**config.mk**
```make
export PLATFORM = asap7
export DESIGN_NAME = dpll_phase_detector_flat
export DESIGN_NICKNAME = d
export VERILOG_FILES = /design/src/rtl/dpll_phase_detector_pkg.sv /design/src/rtl/dpll_phase_detector_if.sv /design/src/rtl/dpll_phase_detector_edge_sync.sv /design/src/rtl/dpll_phase_detector.sv /design/src/flat_wrapper.sv
export SDC_FILE = /design/constraint.sdc
export NUM_CORES = 1
export LEC_CHECK = 0
export BUFFER_PORTS_ARGS = -buffer_cell BUFx2_ASAP7_75t_R
export CORE_UTILIZATION = 45
export CORNER = WC
export DETAILED_ROUTE_END_ITERATION = 8
export SLEW_MARGIN = 30
export SYNTH_ARGS = -nofsm -noshare
export SYNTH_HDL_FRONTEND = slang
export SYNTH_SLANG_ARGS = --single-unit
```
**constraint.sdc**
```tcl
# times in ps, capacitances in fF
create_clock -name clk_i -period 430 [get_ports clk_i]
set_input_delay 0 -clock clk_i [delete_from_list [all_inputs] [get_ports clk_i]]
set_output_delay 0 -clock clk_i [all_outputs]
set_load 10 [all_outputs]
```
**src/rtl/dpll_phase_detector_pkg.sv**
```systemverilog
// Shared DPLL definitions: phase detector state encoding and the loop
// constants that the phase detector and the phase controller must agree on.
package dpll_phase_detector_pkg;

   // Nominal half period of the locally generated signal, in clock cycles.
   // The phase controller's terminal count (0x3F) is DPLL_CTRL_TERMINAL.
   localparam int DPLL_HALF_PERIOD   = 64;
   localparam int DPLL_CTRL_TERMINAL = DPLL_HALF_PERIOD - 1;

   // Random-walk filter threshold magnitude.
   localparam int DPLL_FILTER_LIMIT  = 4;

   typedef enum logic [1:0] {
      IDLE      = 2'd0,
      REF_FIRST = 2'd1,
      LOC_FIRST = 2'd2
   } pd_state_t;

   // Bits needed for a signed value spanning -limit..+limit.
   function automatic int signedWidth(input int limit);
      return $clog2(limit + 1) + 1;
   endfunction

endpackage

```
**src/rtl/dpll_phase_detector_if.sv**
```systemverilog
// Signal bundle between the phase detector and its environment: the two
// compared inputs, the loop-closing shift pulses and the status outputs.
interface dpll_phase_detector_if #(
   parameter int ERR_WIDTH = 7
);

   logic                   referenceSignal_i;
   logic                   phasedSignal_i;
   logic                   positiveShift_o;
   logic                   negativeShift_o;
   logic signed [ERR_WIDTH:0] phaseError_o;
   logic                   errorValid_o;
   logic                   lockDetect_o;

   // Side that drives the compared signals and consumes the results.
   modport master (
      output referenceSignal_i,
      output phasedSignal_i,
      input  positiveShift_o,
      input  negativeShift_o,
      input  phaseError_o,
      input  errorValid_o,
      input  lockDetect_o
   );

   // The phase detector itself.
   modport slave (
      input  referenceSignal_i,
      input  phasedSignal_i,
      output positiveShift_o,
      output negativeShift_o,
      output phaseError_o,
      output errorValid_o,
      output lockDetect_o
   );

endinterface

```
**src/rtl/dpll_phase_detector_edge_sync.sv**
```systemverilog
// N-stage flop chain followed by a registered rising-edge detector. Used as a
// metastability synchronizer for the asynchronous reference and as a matching
// delay line for the local signal, so both edges arrive with equal latency.
module edge_sync #(
   parameter int SYNC_STAGES = 2
) (
   input  logic clk_i,
   input  logic reset_i,
   input  logic i_signal,
   output logic o_edge
);

   logic [SYNC_STAGES-1:0] r_chain;
   logic                   r_prev;
   logic                   r_edge;

   // Shift the input through the chain and flag a 0->1 transition at its end.
   always_ff @(posedge clk_i or negedge reset_i) begin
      if (!reset_i) begin
         r_chain <= '0;
         r_prev  <= 1'b0;
         r_edge  <= 1'b0;
      end else begin
         r_chain <= (r_chain << 1) | SYNC_STAGES'(i_signal);
         r_prev  <= r_chain[SYNC_STAGES-1];
         r_edge  <= r_chain[SYNC_STAGES-1] & ~r_prev;
      end
   end

   assign o_edge = r_edge;

endmodule

```
**src/rtl/dpll_phase_detector.sv**
```systemverilog
// DPLL phase detector and loop filter. Measures the signed distance between
// reference and local rising edges, integrates its sign in a random-walk
// filter and issues single-cycle shift pulses back to the phase controller.
module dpll_phase_detector
   import dpll_phase_detector_pkg::*;
#(
   parameter int SYNC_STAGES  = 2,
   parameter int ERR_WIDTH    = 7,
   parameter int HALF_PERIOD  = DPLL_HALF_PERIOD,
   parameter int FILTER_LIMIT = DPLL_FILTER_LIMIT,
   parameter int LOCK_WINDOW  = 2,
   parameter int LOCK_COUNT   = 8
) (
   input  logic                  clk_i,
   input  logic                  reset_i,
   dpll_phase_detector_if.slave  pdIf
);

   localparam int EW1          = ERR_WIDTH + 1;
   localparam int FILTER_WIDTH = signedWidth(FILTER_LIMIT);
   localparam int LOCK_WIDTH   = $clog2(LOCK_COUNT + 1);

   localparam logic [ERR_WIDTH-1:0] COUNT_MAX     = '1;
   localparam logic [ERR_WIDTH-1:0] TIMEOUT_COUNT = ERR_WIDTH'(HALF_PERIOD - 1);
   localparam logic [ERR_WIDTH:0]   ERR_POS_MAX   = {1'b0, {ERR_WIDTH{1'b1}}};
   localparam logic [ERR_WIDTH:0]   LOCK_WIN_MAG  = EW1'(LOCK_WINDOW);

   localparam logic signed [FILTER_WIDTH-1:0] FILTER_ONE = FILTER_WIDTH'(1);
   localparam logic signed [FILTER_WIDTH-1:0] FILTER_POS = FILTER_WIDTH'(FILTER_LIMIT);
   localparam logic signed [FILTER_WIDTH-1:0] FILTER_NEG = FILTER_WIDTH'(-FILTER_LIMIT);

   localparam logic [LOCK_WIDTH-1:0] LOCK_FULL = LOCK_WIDTH'(LOCK_COUNT);

   logic w_refEdge;
   logic w_locEdge;

   pd_state_t r_state;
   pd_state_t w_nextState;

   logic [ERR_WIDTH-1:0] r_count;
   logic [ERR_WIDTH-1:0] w_countNext;

   logic w_complete;
   logic w_errPositive;
   logic w_errNegative;
   logic w_timeout;
   logic w_restart;

   logic [ERR_WIDTH:0]        w_magnitude;
   logic signed [ERR_WIDTH:0] w_errorValue;
   logic                      w_inWindow;

   logic signed [ERR_WIDTH:0] r_phaseError;
   logic                      r_errorValid;
   logic                      r_positiveShift;
   logic                      r_negativeShift;

   logic signed [FILTER_WIDTH-1:0] r_filter;
   logic signed [FILTER_WIDTH-1:0] w_filterNext;
   logic                           w_posShift;
   logic                           w_negShift;

   logic [LOCK_WIDTH-1:0] r_lockCount;
   logic [LOCK_WIDTH-1:0] w_lockNext;

   edge_sync #(.SYNC_STAGES(SYNC_STAGES)) u_refSync (
      .clk_i    (clk_i),
      .reset_i  (reset_i),
      .i_signal (pdIf.referenceSignal_i),
      .o_edge   (w_refEdge)
   );

   edge_sync #(.SYNC_STAGES(SYNC_STAGES)) u_locDelay (
      .clk_i    (clk_i),
      .reset_i  (reset_i),
      .i_signal (pdIf.phasedSignal_i),
      .o_edge   (w_locEdge)
   );

   // Measurement state register.
   always_ff @(posedge clk_i or negedge reset_i) begin
      if (!reset_i) begin
         r_state <= IDLE;
      end else begin
         r_state <= w_nextState;
      end
   end

   // Which edge opened the current measurement; a repeat of the opening edge restarts it.
   always_comb begin
      w_nextState = r_state;
      case (r_state)
         IDLE: begin
            if (w_refEdge && w_locEdge) begin
               w_nextState = IDLE;
            end else if (w_refEdge) begin
               w_nextState = REF_FIRST;
            end else if (w_locEdge) begin
               w_nextState = LOC_FIRST;
            end
         end
         REF_FIRST: begin
            if (w_refEdge) begin
               w_nextState = REF_FIRST;
            end else if (w_locEdge || (r_count == TIMEOUT_COUNT)) begin
               w_nextState = IDLE;
            end
         end
         LOC_FIRST: begin
            if (w_locEdge) begin
               w_nextState = LOC_FIRST;
            end else if (w_refEdge || (r_count == TIMEOUT_COUNT)) begin
               w_nextState = IDLE;
            end
         end
         default: w_nextState = IDLE;
      endcase
   end

   // Measurement events: completion with its sign, timeout, restart and the next count.
   always_comb begin
      w_complete    = 1'b0;
      w_errPositive = 1'b0;
      w_errNegative = 1'b0;
      w_timeout     = 1'b0;
      w_restart     = 1'b0;
      case (r_state)
         IDLE: begin
            if (w_refEdge && w_locEdge) begin
               w_complete = 1'b1;
            end
         end
         REF_FIRST: begin
            if (w_locEdge) begin
               w_complete    = 1'b1;
               w_errNegative = 1'b1;
            end
            if (w_refEdge) begin
               w_restart = 1'b1;
            end else if (!w_locEdge && (r_count == TIMEOUT_COUNT)) begin
               w_timeout = 1'b1;
            end
         end
         LOC_FIRST: begin
            if (w_refEdge) begin
               w_complete    = 1'b1;
               w_errPositive = 1'b1;
            end
            if (w_locEdge) begin
               w_restart = 1'b1;
            end else if (!w_refEdge && (r_count == TIMEOUT_COUNT)) begin
               w_timeout = 1'b1;
            end
         end
         default: ;
      endcase

      if ((r_state == IDLE) || w_restart || (w_nextState == IDLE)) begin
         w_countNext = '0;
      end else if (r_count == COUNT_MAX) begin
         w_countNext = r_count;
      end else begin
         w_countNext = r_count + 1'b1;
      end
   end

   // Edge-to-edge distance; a positive value too large for the output clamps to its maximum.
   assign w_magnitude = {1'b0, r_count} + EW1'(1);

   // Signed error of a completing measurement and its in-window test.
   always_comb begin
      w_errorValue = '0;
      if (w_errPositive) begin
         w_errorValue = w_magnitude[ERR_WIDTH] ? ERR_POS_MAX : w_magnitude;
      end else if (w_errNegative) begin
         w_errorValue = -w_magnitude;
      end
      w_inWindow = !(w_errPositive || w_errNegative) || (w_magnitude <= LOCK_WIN_MAG);
   end

   // Random-walk filter: step by the error sign, fire a shift and clear at either threshold.
   always_comb begin
      w_filterNext = r_filter;
      w_posShift   = 1'b0;
      w_negShift   = 1'b0;
      if (w_complete) begin
         if (w_errPositive) begin
            w_filterNext = r_filter + FILTER_ONE;
         end else if (w_errNegative) begin
            w_filterNext = r_filter - FILTER_ONE;
         end
         if (w_filterNext == FILTER_POS) begin
            w_posShift   = 1'b1;
            w_filterNext = '0;
         end else if (w_filterNext == FILTER_NEG) begin
            w_negShift   = 1'b1;
            w_filterNext = '0;
         end
      end
   end

   // Lock counter: consecutive small errors count up, anything else or a timeout clears it.
   always_comb begin
      w_lockNext = r_lockCount;
      if (w_timeout) begin
         w_lockNext = '0;
      end else if (w_complete) begin
         if (!w_inWindow) begin
            w_lockNext = '0;
         end else if (r_lockCount != LOCK_FULL) begin
            w_lockNext = r_lockCount + 1'b1;
         end
      end
   end

   // Counter, filter, lock and registered outputs, all updated from the comb results.
   always_ff @(posedge clk_i or negedge reset_i) begin
      if (!reset_i) begin
         r_count         <= '0;
         r_phaseError    <= '0;
         r_errorValid    <= 1'b0;
         r_positiveShift <= 1'b0;
         r_negativeShift <= 1'b0;
         r_filter        <= '0;
         r_lockCount     <= '0;
      end else begin
         r_count         <= w_countNext;
         r_errorValid    <= w_complete;
         if (w_complete) begin
            r_phaseError <= w_errorValue;
         end
         r_positiveShift <= w_posShift;
         r_negativeShift <= w_negShift;
         r_filter        <= w_filterNext;
         r_lockCount     <= w_lockNext;
      end
   end

   assign pdIf.phaseError_o    = r_phaseError;
   assign pdIf.errorValid_o    = r_errorValid;
   assign pdIf.positiveShift_o = r_positiveShift;
   assign pdIf.negativeShift_o = r_negativeShift;
   assign pdIf.lockDetect_o    = (r_lockCount == LOCK_FULL);

endmodule

```
**src/flat_wrapper.sv**
```systemverilog
// flat-port wrapper written by rule: the top's interface ports become plain ports
module dpll_phase_detector_flat import dpll_phase_detector_pkg::*;
#(
   parameter int SYNC_STAGES  = 2,
   parameter int ERR_WIDTH    = 7,
   parameter int HALF_PERIOD  = DPLL_HALF_PERIOD,
   parameter int FILTER_LIMIT = DPLL_FILTER_LIMIT,
   parameter int LOCK_WINDOW  = 2,
   parameter int LOCK_COUNT   = 8
)
  (clk_i, reset_i, pdIf_referenceSignal_i, pdIf_phasedSignal_i, pdIf_positiveShift_o, pdIf_negativeShift_o, pdIf_phaseError_o, pdIf_errorValid_o, pdIf_lockDetect_o);
  dpll_phase_detector_if #(.ERR_WIDTH(ERR_WIDTH)) pdIf_i ();
  input  logic clk_i;
  input  logic reset_i;
  input wire logic [$bits(pdIf_i.referenceSignal_i)-1:0] pdIf_referenceSignal_i;
  input wire logic [$bits(pdIf_i.phasedSignal_i)-1:0] pdIf_phasedSignal_i;
  output wire logic [$bits(pdIf_i.positiveShift_o)-1:0] pdIf_positiveShift_o;
  output wire logic [$bits(pdIf_i.negativeShift_o)-1:0] pdIf_negativeShift_o;
  output wire logic [$bits(pdIf_i.phaseError_o)-1:0] pdIf_phaseError_o;
  output wire logic [$bits(pdIf_i.errorValid_o)-1:0] pdIf_errorValid_o;
  output wire logic [$bits(pdIf_i.lockDetect_o)-1:0] pdIf_lockDetect_o;
  assign pdIf_i.referenceSignal_i = pdIf_referenceSignal_i;
  assign pdIf_i.phasedSignal_i = pdIf_phasedSignal_i;
  assign pdIf_positiveShift_o = pdIf_i.positiveShift_o;
  assign pdIf_negativeShift_o = pdIf_i.negativeShift_o;
  assign pdIf_phaseError_o = pdIf_i.phaseError_o;
  assign pdIf_errorValid_o = pdIf_i.errorValid_o;
  assign pdIf_lockDetect_o = pdIf_i.lockDetect_o;
  dpll_phase_detector #(.SYNC_STAGES(SYNC_STAGES), .ERR_WIDTH(ERR_WIDTH), .HALF_PERIOD(HALF_PERIOD), .FILTER_LIMIT(FILTER_LIMIT), .LOCK_WINDOW(LOCK_WINDOW), .LOCK_COUNT(LOCK_COUNT)) u_core (.clk_i(clk_i), .reset_i(reset_i), .pdIf(pdIf_i));
endmodule
```
==> tab_implementation.tex <==
\begin{tabular}{lr}
\hline
Metric & Value \\
\hline
\multicolumn{2}{l}{\textbf{Floorplanning}} \\
\quad Chip Height & a little under 10 µm \\
\quad Top-level I/O count & 16 \\
\quad Cell row count & 27 \\
\quad Std-Cell Core Area & approximately 55 µm² \\
\quad Die outline area & between 90 and 100 µm² \\
\quad Die Width & 9.609 µm \\
\quad Starting density of the core & a little under half \\
\multicolumn{2}{l}{\textbf{Yosys}} \\
\quad Cell count after synthesis & approximately 170 \\
\quad Cell taking the most area after synthesis & DFFASRHQNx1 \\
\quad Number of flip-flops and latches in the synthesized netlist & 36 \\
\quad Most area-consuming cells after synthesis & DFFASRHQNx1, OA21x2, AOI22x1 \\
\quad Post-Syn Area per Cell & 0.1560 µm² \\
\quad Async set-or-reset flop fraction in the synthesized netlist & between 90\% and 100\% \\
\quad Register area share after synthesis & 52.38\% \\
\quad Most frequent cell after synthesis & DFFASRHQNx1 \\
\quad Yosys warning total & 1 \\
\quad Top cells by count, synth & DFFASRHQNx1, INVx1, OA21x2, AO21x1, AND3x1 \\
\quad Number of library cell types mapped by synthesis & 32 \\
\quad Syn Std Cell Area & approximately 26 µm² \\
\quad Prevailing post-synth register cell & DFFASRHQNx1 \\
\quad Area share of the largest cell type after synthesis & 52.38\% \\
\multicolumn{2}{l}{\textbf{Global routing}} \\
\quad Fraction of M2 tracks used by global routing & about 14\% \\
\quad GR Util All Layers & between 6 and 7\% \\
\quad Overflow after GRT & 0 \\
\quad GRT M3 Usage & about an eighth \\
\quad M4 track demand over resource & under 10\% \\
\quad Vias in the first global route & about 1600 \\
\quad Largest net degree at the start of global routing & 16 \\
\quad Global-route wire length before repair & around 730 µm \\
\quad Busiest layer in global routing & M2 \\
\multicolumn{2}{l}{\textbf{STA}} \\
\quad Total Negative Setup Slacks & 0 ps \\
\quad Final setup violation count & 0 \\
\quad Final max-slew violation count & 0 \\
\quad Fmax achieved & approximately 2400 MHz \\
\quad Tightest slew margin relative to the limit & about 60\% \\
\quad Time the worst path needs with I/O delays and setup & 412.5 ps \\
\quad Final period util & a little over nine tenths \\
\quad RSZ-0062 raised after global routing & no \\
\quad Final Hold Fails & 0 \\
\quad Worst Setup Slack, final & around 17 ps \\
\quad Worst-margin pin slew & 127.7 ps \\
\quad Worst Skew & roughly 6.3 ps \\
\multicolumn{2}{l}{\textbf{Place}} \\
\quad Pre-CTS setup slack & 22.27 ps \\
\quad Dpl hpwl & 326.2 µm \\
\quad Port bufs & 15 \\
\quad Final weighted congestion in routability-driven placement & approximately 0.52 \\
\multicolumn{2}{l}{\textbf{Route}} \\
\quad Remaining DRCs & 0 \\
\quad Via count of the routed design & roughly 1700 \\
\quad Total routed wirelength & between 400 and 500 µm \\
\quad Post-detailed-route count of antenna-violating nets & 0 \\
\quad Number of vias per cell & around 6 \\
\quad Routed length per placed instance & $\sim$1.5 µm \\
\quad Initial DRT Pass Iterations & 2 \\
\quad Detailed Route Iter0 Violations & 75 \\
\multicolumn{2}{l}{\textbf{Worst setup path}} \\
\quad Crit path top cell by count & OR3x1 \\
\quad Worst Path Required & roughly 480 ps \\
\quad Worst Path Arrival & 460 ps \\
\quad Setup crit start kind & register \\
\quad Maximum single-stage delay on the critical path & 139 ps \\
\quad Buffering stage count on the worst path with inverters included & 1 \\
\quad Critical path peak fanout & 8 \\
\quad Top delay family on crit path & simple AND/OR/NAND/NOR gates \\
\quad Slowest cell on the critical path & DFFASRHQNx1 \\
\quad Startpoint-to-endpoint class of the critical path & reg -> reg \\
\quad CP endpoint kind & register \\
\quad Crit-path cells & INVx2 > OR3x1 > AND5x1 > OR3x1 > OAI22x1 \\
\multicolumn{2}{l}{\textbf{Pwr}} \\
\quad PD cells & 8722 nW/µm² \\
\quad Final Total Pwr & 0.2799 mW \\
\quad Max VDD drop & 0.002056 V \\
\quad Leakage power figure & approximately 300 nW \\
\multicolumn{2}{l}{\textbf{Clock tree}} \\
\quad Post-cts sizing count & 0 \\
\quad Number of CTS-inserted buffers & 5 \\
\quad Cell at the root of the clock tree & BUFx2 \\
\quad Number of sinks driven by the clock tree & 36 \\
\quad Deepest clock path buffer count & 2 \\
\quad CTS tree & built \\
\quad Setup Buffers After CTS & 0 \\
\quad CTS HTree Levels & 2 \\
\quad Count of hold-fix buffers inserted at cts & 12 \\
\quad Clk pin slew, worst setup/hold paths & around 48 ps \\
\quad Later-pin clock latency in the skew report & 77 ps \\
\multicolumn{2}{l}{\textbf{Final layout}} \\
\quad Fill cells & approximately 320 \\
\quad Share of layout cells above drive strength 1 & between 30\% and 40\% \\
\quad Net count, final & around 240 \\
\quad Ant diodes & 0 \\
\quad Area growth from synthesis to layout & 23.17\% \\
\multicolumn{2}{l}{\textbf{Min path}} \\
\quad Hold Path Class & in -> reg \\
\multicolumn{2}{l}{\textbf{Status}} \\
\quad Status & finished, final reports clean \\
\multicolumn{2}{l}{\textbf{Run}} \\
\quad Max Cap Violations & 0 \\
\hline
\end{tabular}
-- registers in the layout, indices dropped and copies added, names as in the netlist, 2 cells and up --
signal / cells
u_core.u_locDelay.r_chain: 2
u_core.r_state: 2
u_core.r_filter: 4
u_core.u_refSync.r_chain: 2
u_core.pdIf.phaseError_o: 8
u_core.r_count: 7
u_core.r_lockCount: 4
-- worst min-delay path: cells and delay by family --
family | cells | cell delay, ps
buffers and inverters | 5 | 127
-- report_power, final --
group	leakage, nW	internal, mW	switching (mW)
Combinational	208	0.0476	0.0763
Clock	9.90	0.0189	0.0240
Sequential	80.5	0.0927	0.0202
Total	299	0.159	0.120
-- metrics by stage --
step / cell area, µm² / std cells / utilization [%] / hold slack (ps)
after floorplan: 27.59 / 202 / - / -28.25
after global placement: 30.05 / 271 / 54.52 / 6.937
after detailed placement: 30.46 / 273 / 55.26 / 5.577
after CTS: 32.02 / 293 / 58.10 / 1.071
after global routing: 32.09 / 294 / 58.23 / 13.30
final: 32.09 / 294 / 58.23 / 19.83
-- metal layers --
metal / routed length (µm) / part of all wire, % / vias to the layer above
M1: - / - / 674
M2: 165 / 38 / 956
M3: 217 / 50 / 90
M4: 37 / 8.6 / 13
M5: 10 / 2.3 / 0
M6: 0 / 0 / 0
M7: 0 / 0 / -
-- layout make-up --
class                   count  area (µm²)  area share, %
repair buffers             37       2.974          9.269
well taps                  54       1.575          4.907
tie cells                  36       1.575          4.907
clock buffers               8      0.6853          2.135
inverters                  27       1.283          3.998
multi-input cells          96       10.35          32.26
flip-flops and latches     36       13.65          42.53
-- cells by family after synthesis --
group	count (synthesis)	synth area share [%]
buf+inv	34	7.722
other cells	1	0.1679
flops	36	52.38
compound gates	49	20.93
simple gates	40	14.49
xor+xnor	7	4.309
-- path summary, 6_finish.rpt --
kind | from | end | slack (ps) | cells past startpoint
min in group asynchronous | reset_i | u_core.r_count[1] | 27 | 6
max reg2reg | u_core.r_state[1] | u_core.r_filter[3] | 17 | 5
min reg2reg | u_core.u_refSync.r_chain[0] | u_core.u_refSync.r_chain[1] | 67 | 1
min | pdIf_phasedSignal_i | u_core.u_locDelay.r_chain[0] | 20 | 5
max | u_core.r_state[1] | u_core.r_filter[3] | 17 | 5
max in group asynchronous | reset_i | u_core.r_lockCount[1] | 317 | 7
-- cell usage in the layout (no fill, tap or decap), types with 3 or more instances in the layout --
| master | netlist | layout |
|---|---|---|
| AND2x2 | 5 | 5 |
| NOR2x1 | 5 | 5 |
| NAND2x1 | 3 | 3 |
| AOI22x1 | 7 | 7 |
| XOR2x2 | 3 | 3 |
| AO32x1 | 3 | 3 |
| BUFx2 | 2 | 41 |
| AND3x1 | 10 | 10 |
| AND5x1 | 3 | 3 |
| TIEHIx1 | 1 | 36 |
| XNOR2x2 | 4 | 4 |
| OR3x1 | 7 | 7 |
| AOI21x1 | 5 | 5 |
| INVx1 | 23 | 23 |
| OA21x2 | 13 | 13 |
| AO21x1 | 11 | 11 |
| DFFASRHQNx1 | 36 | 36 |
| OAI21x1 | 6 | 6 |
Power figures use the tool's default switching activity.
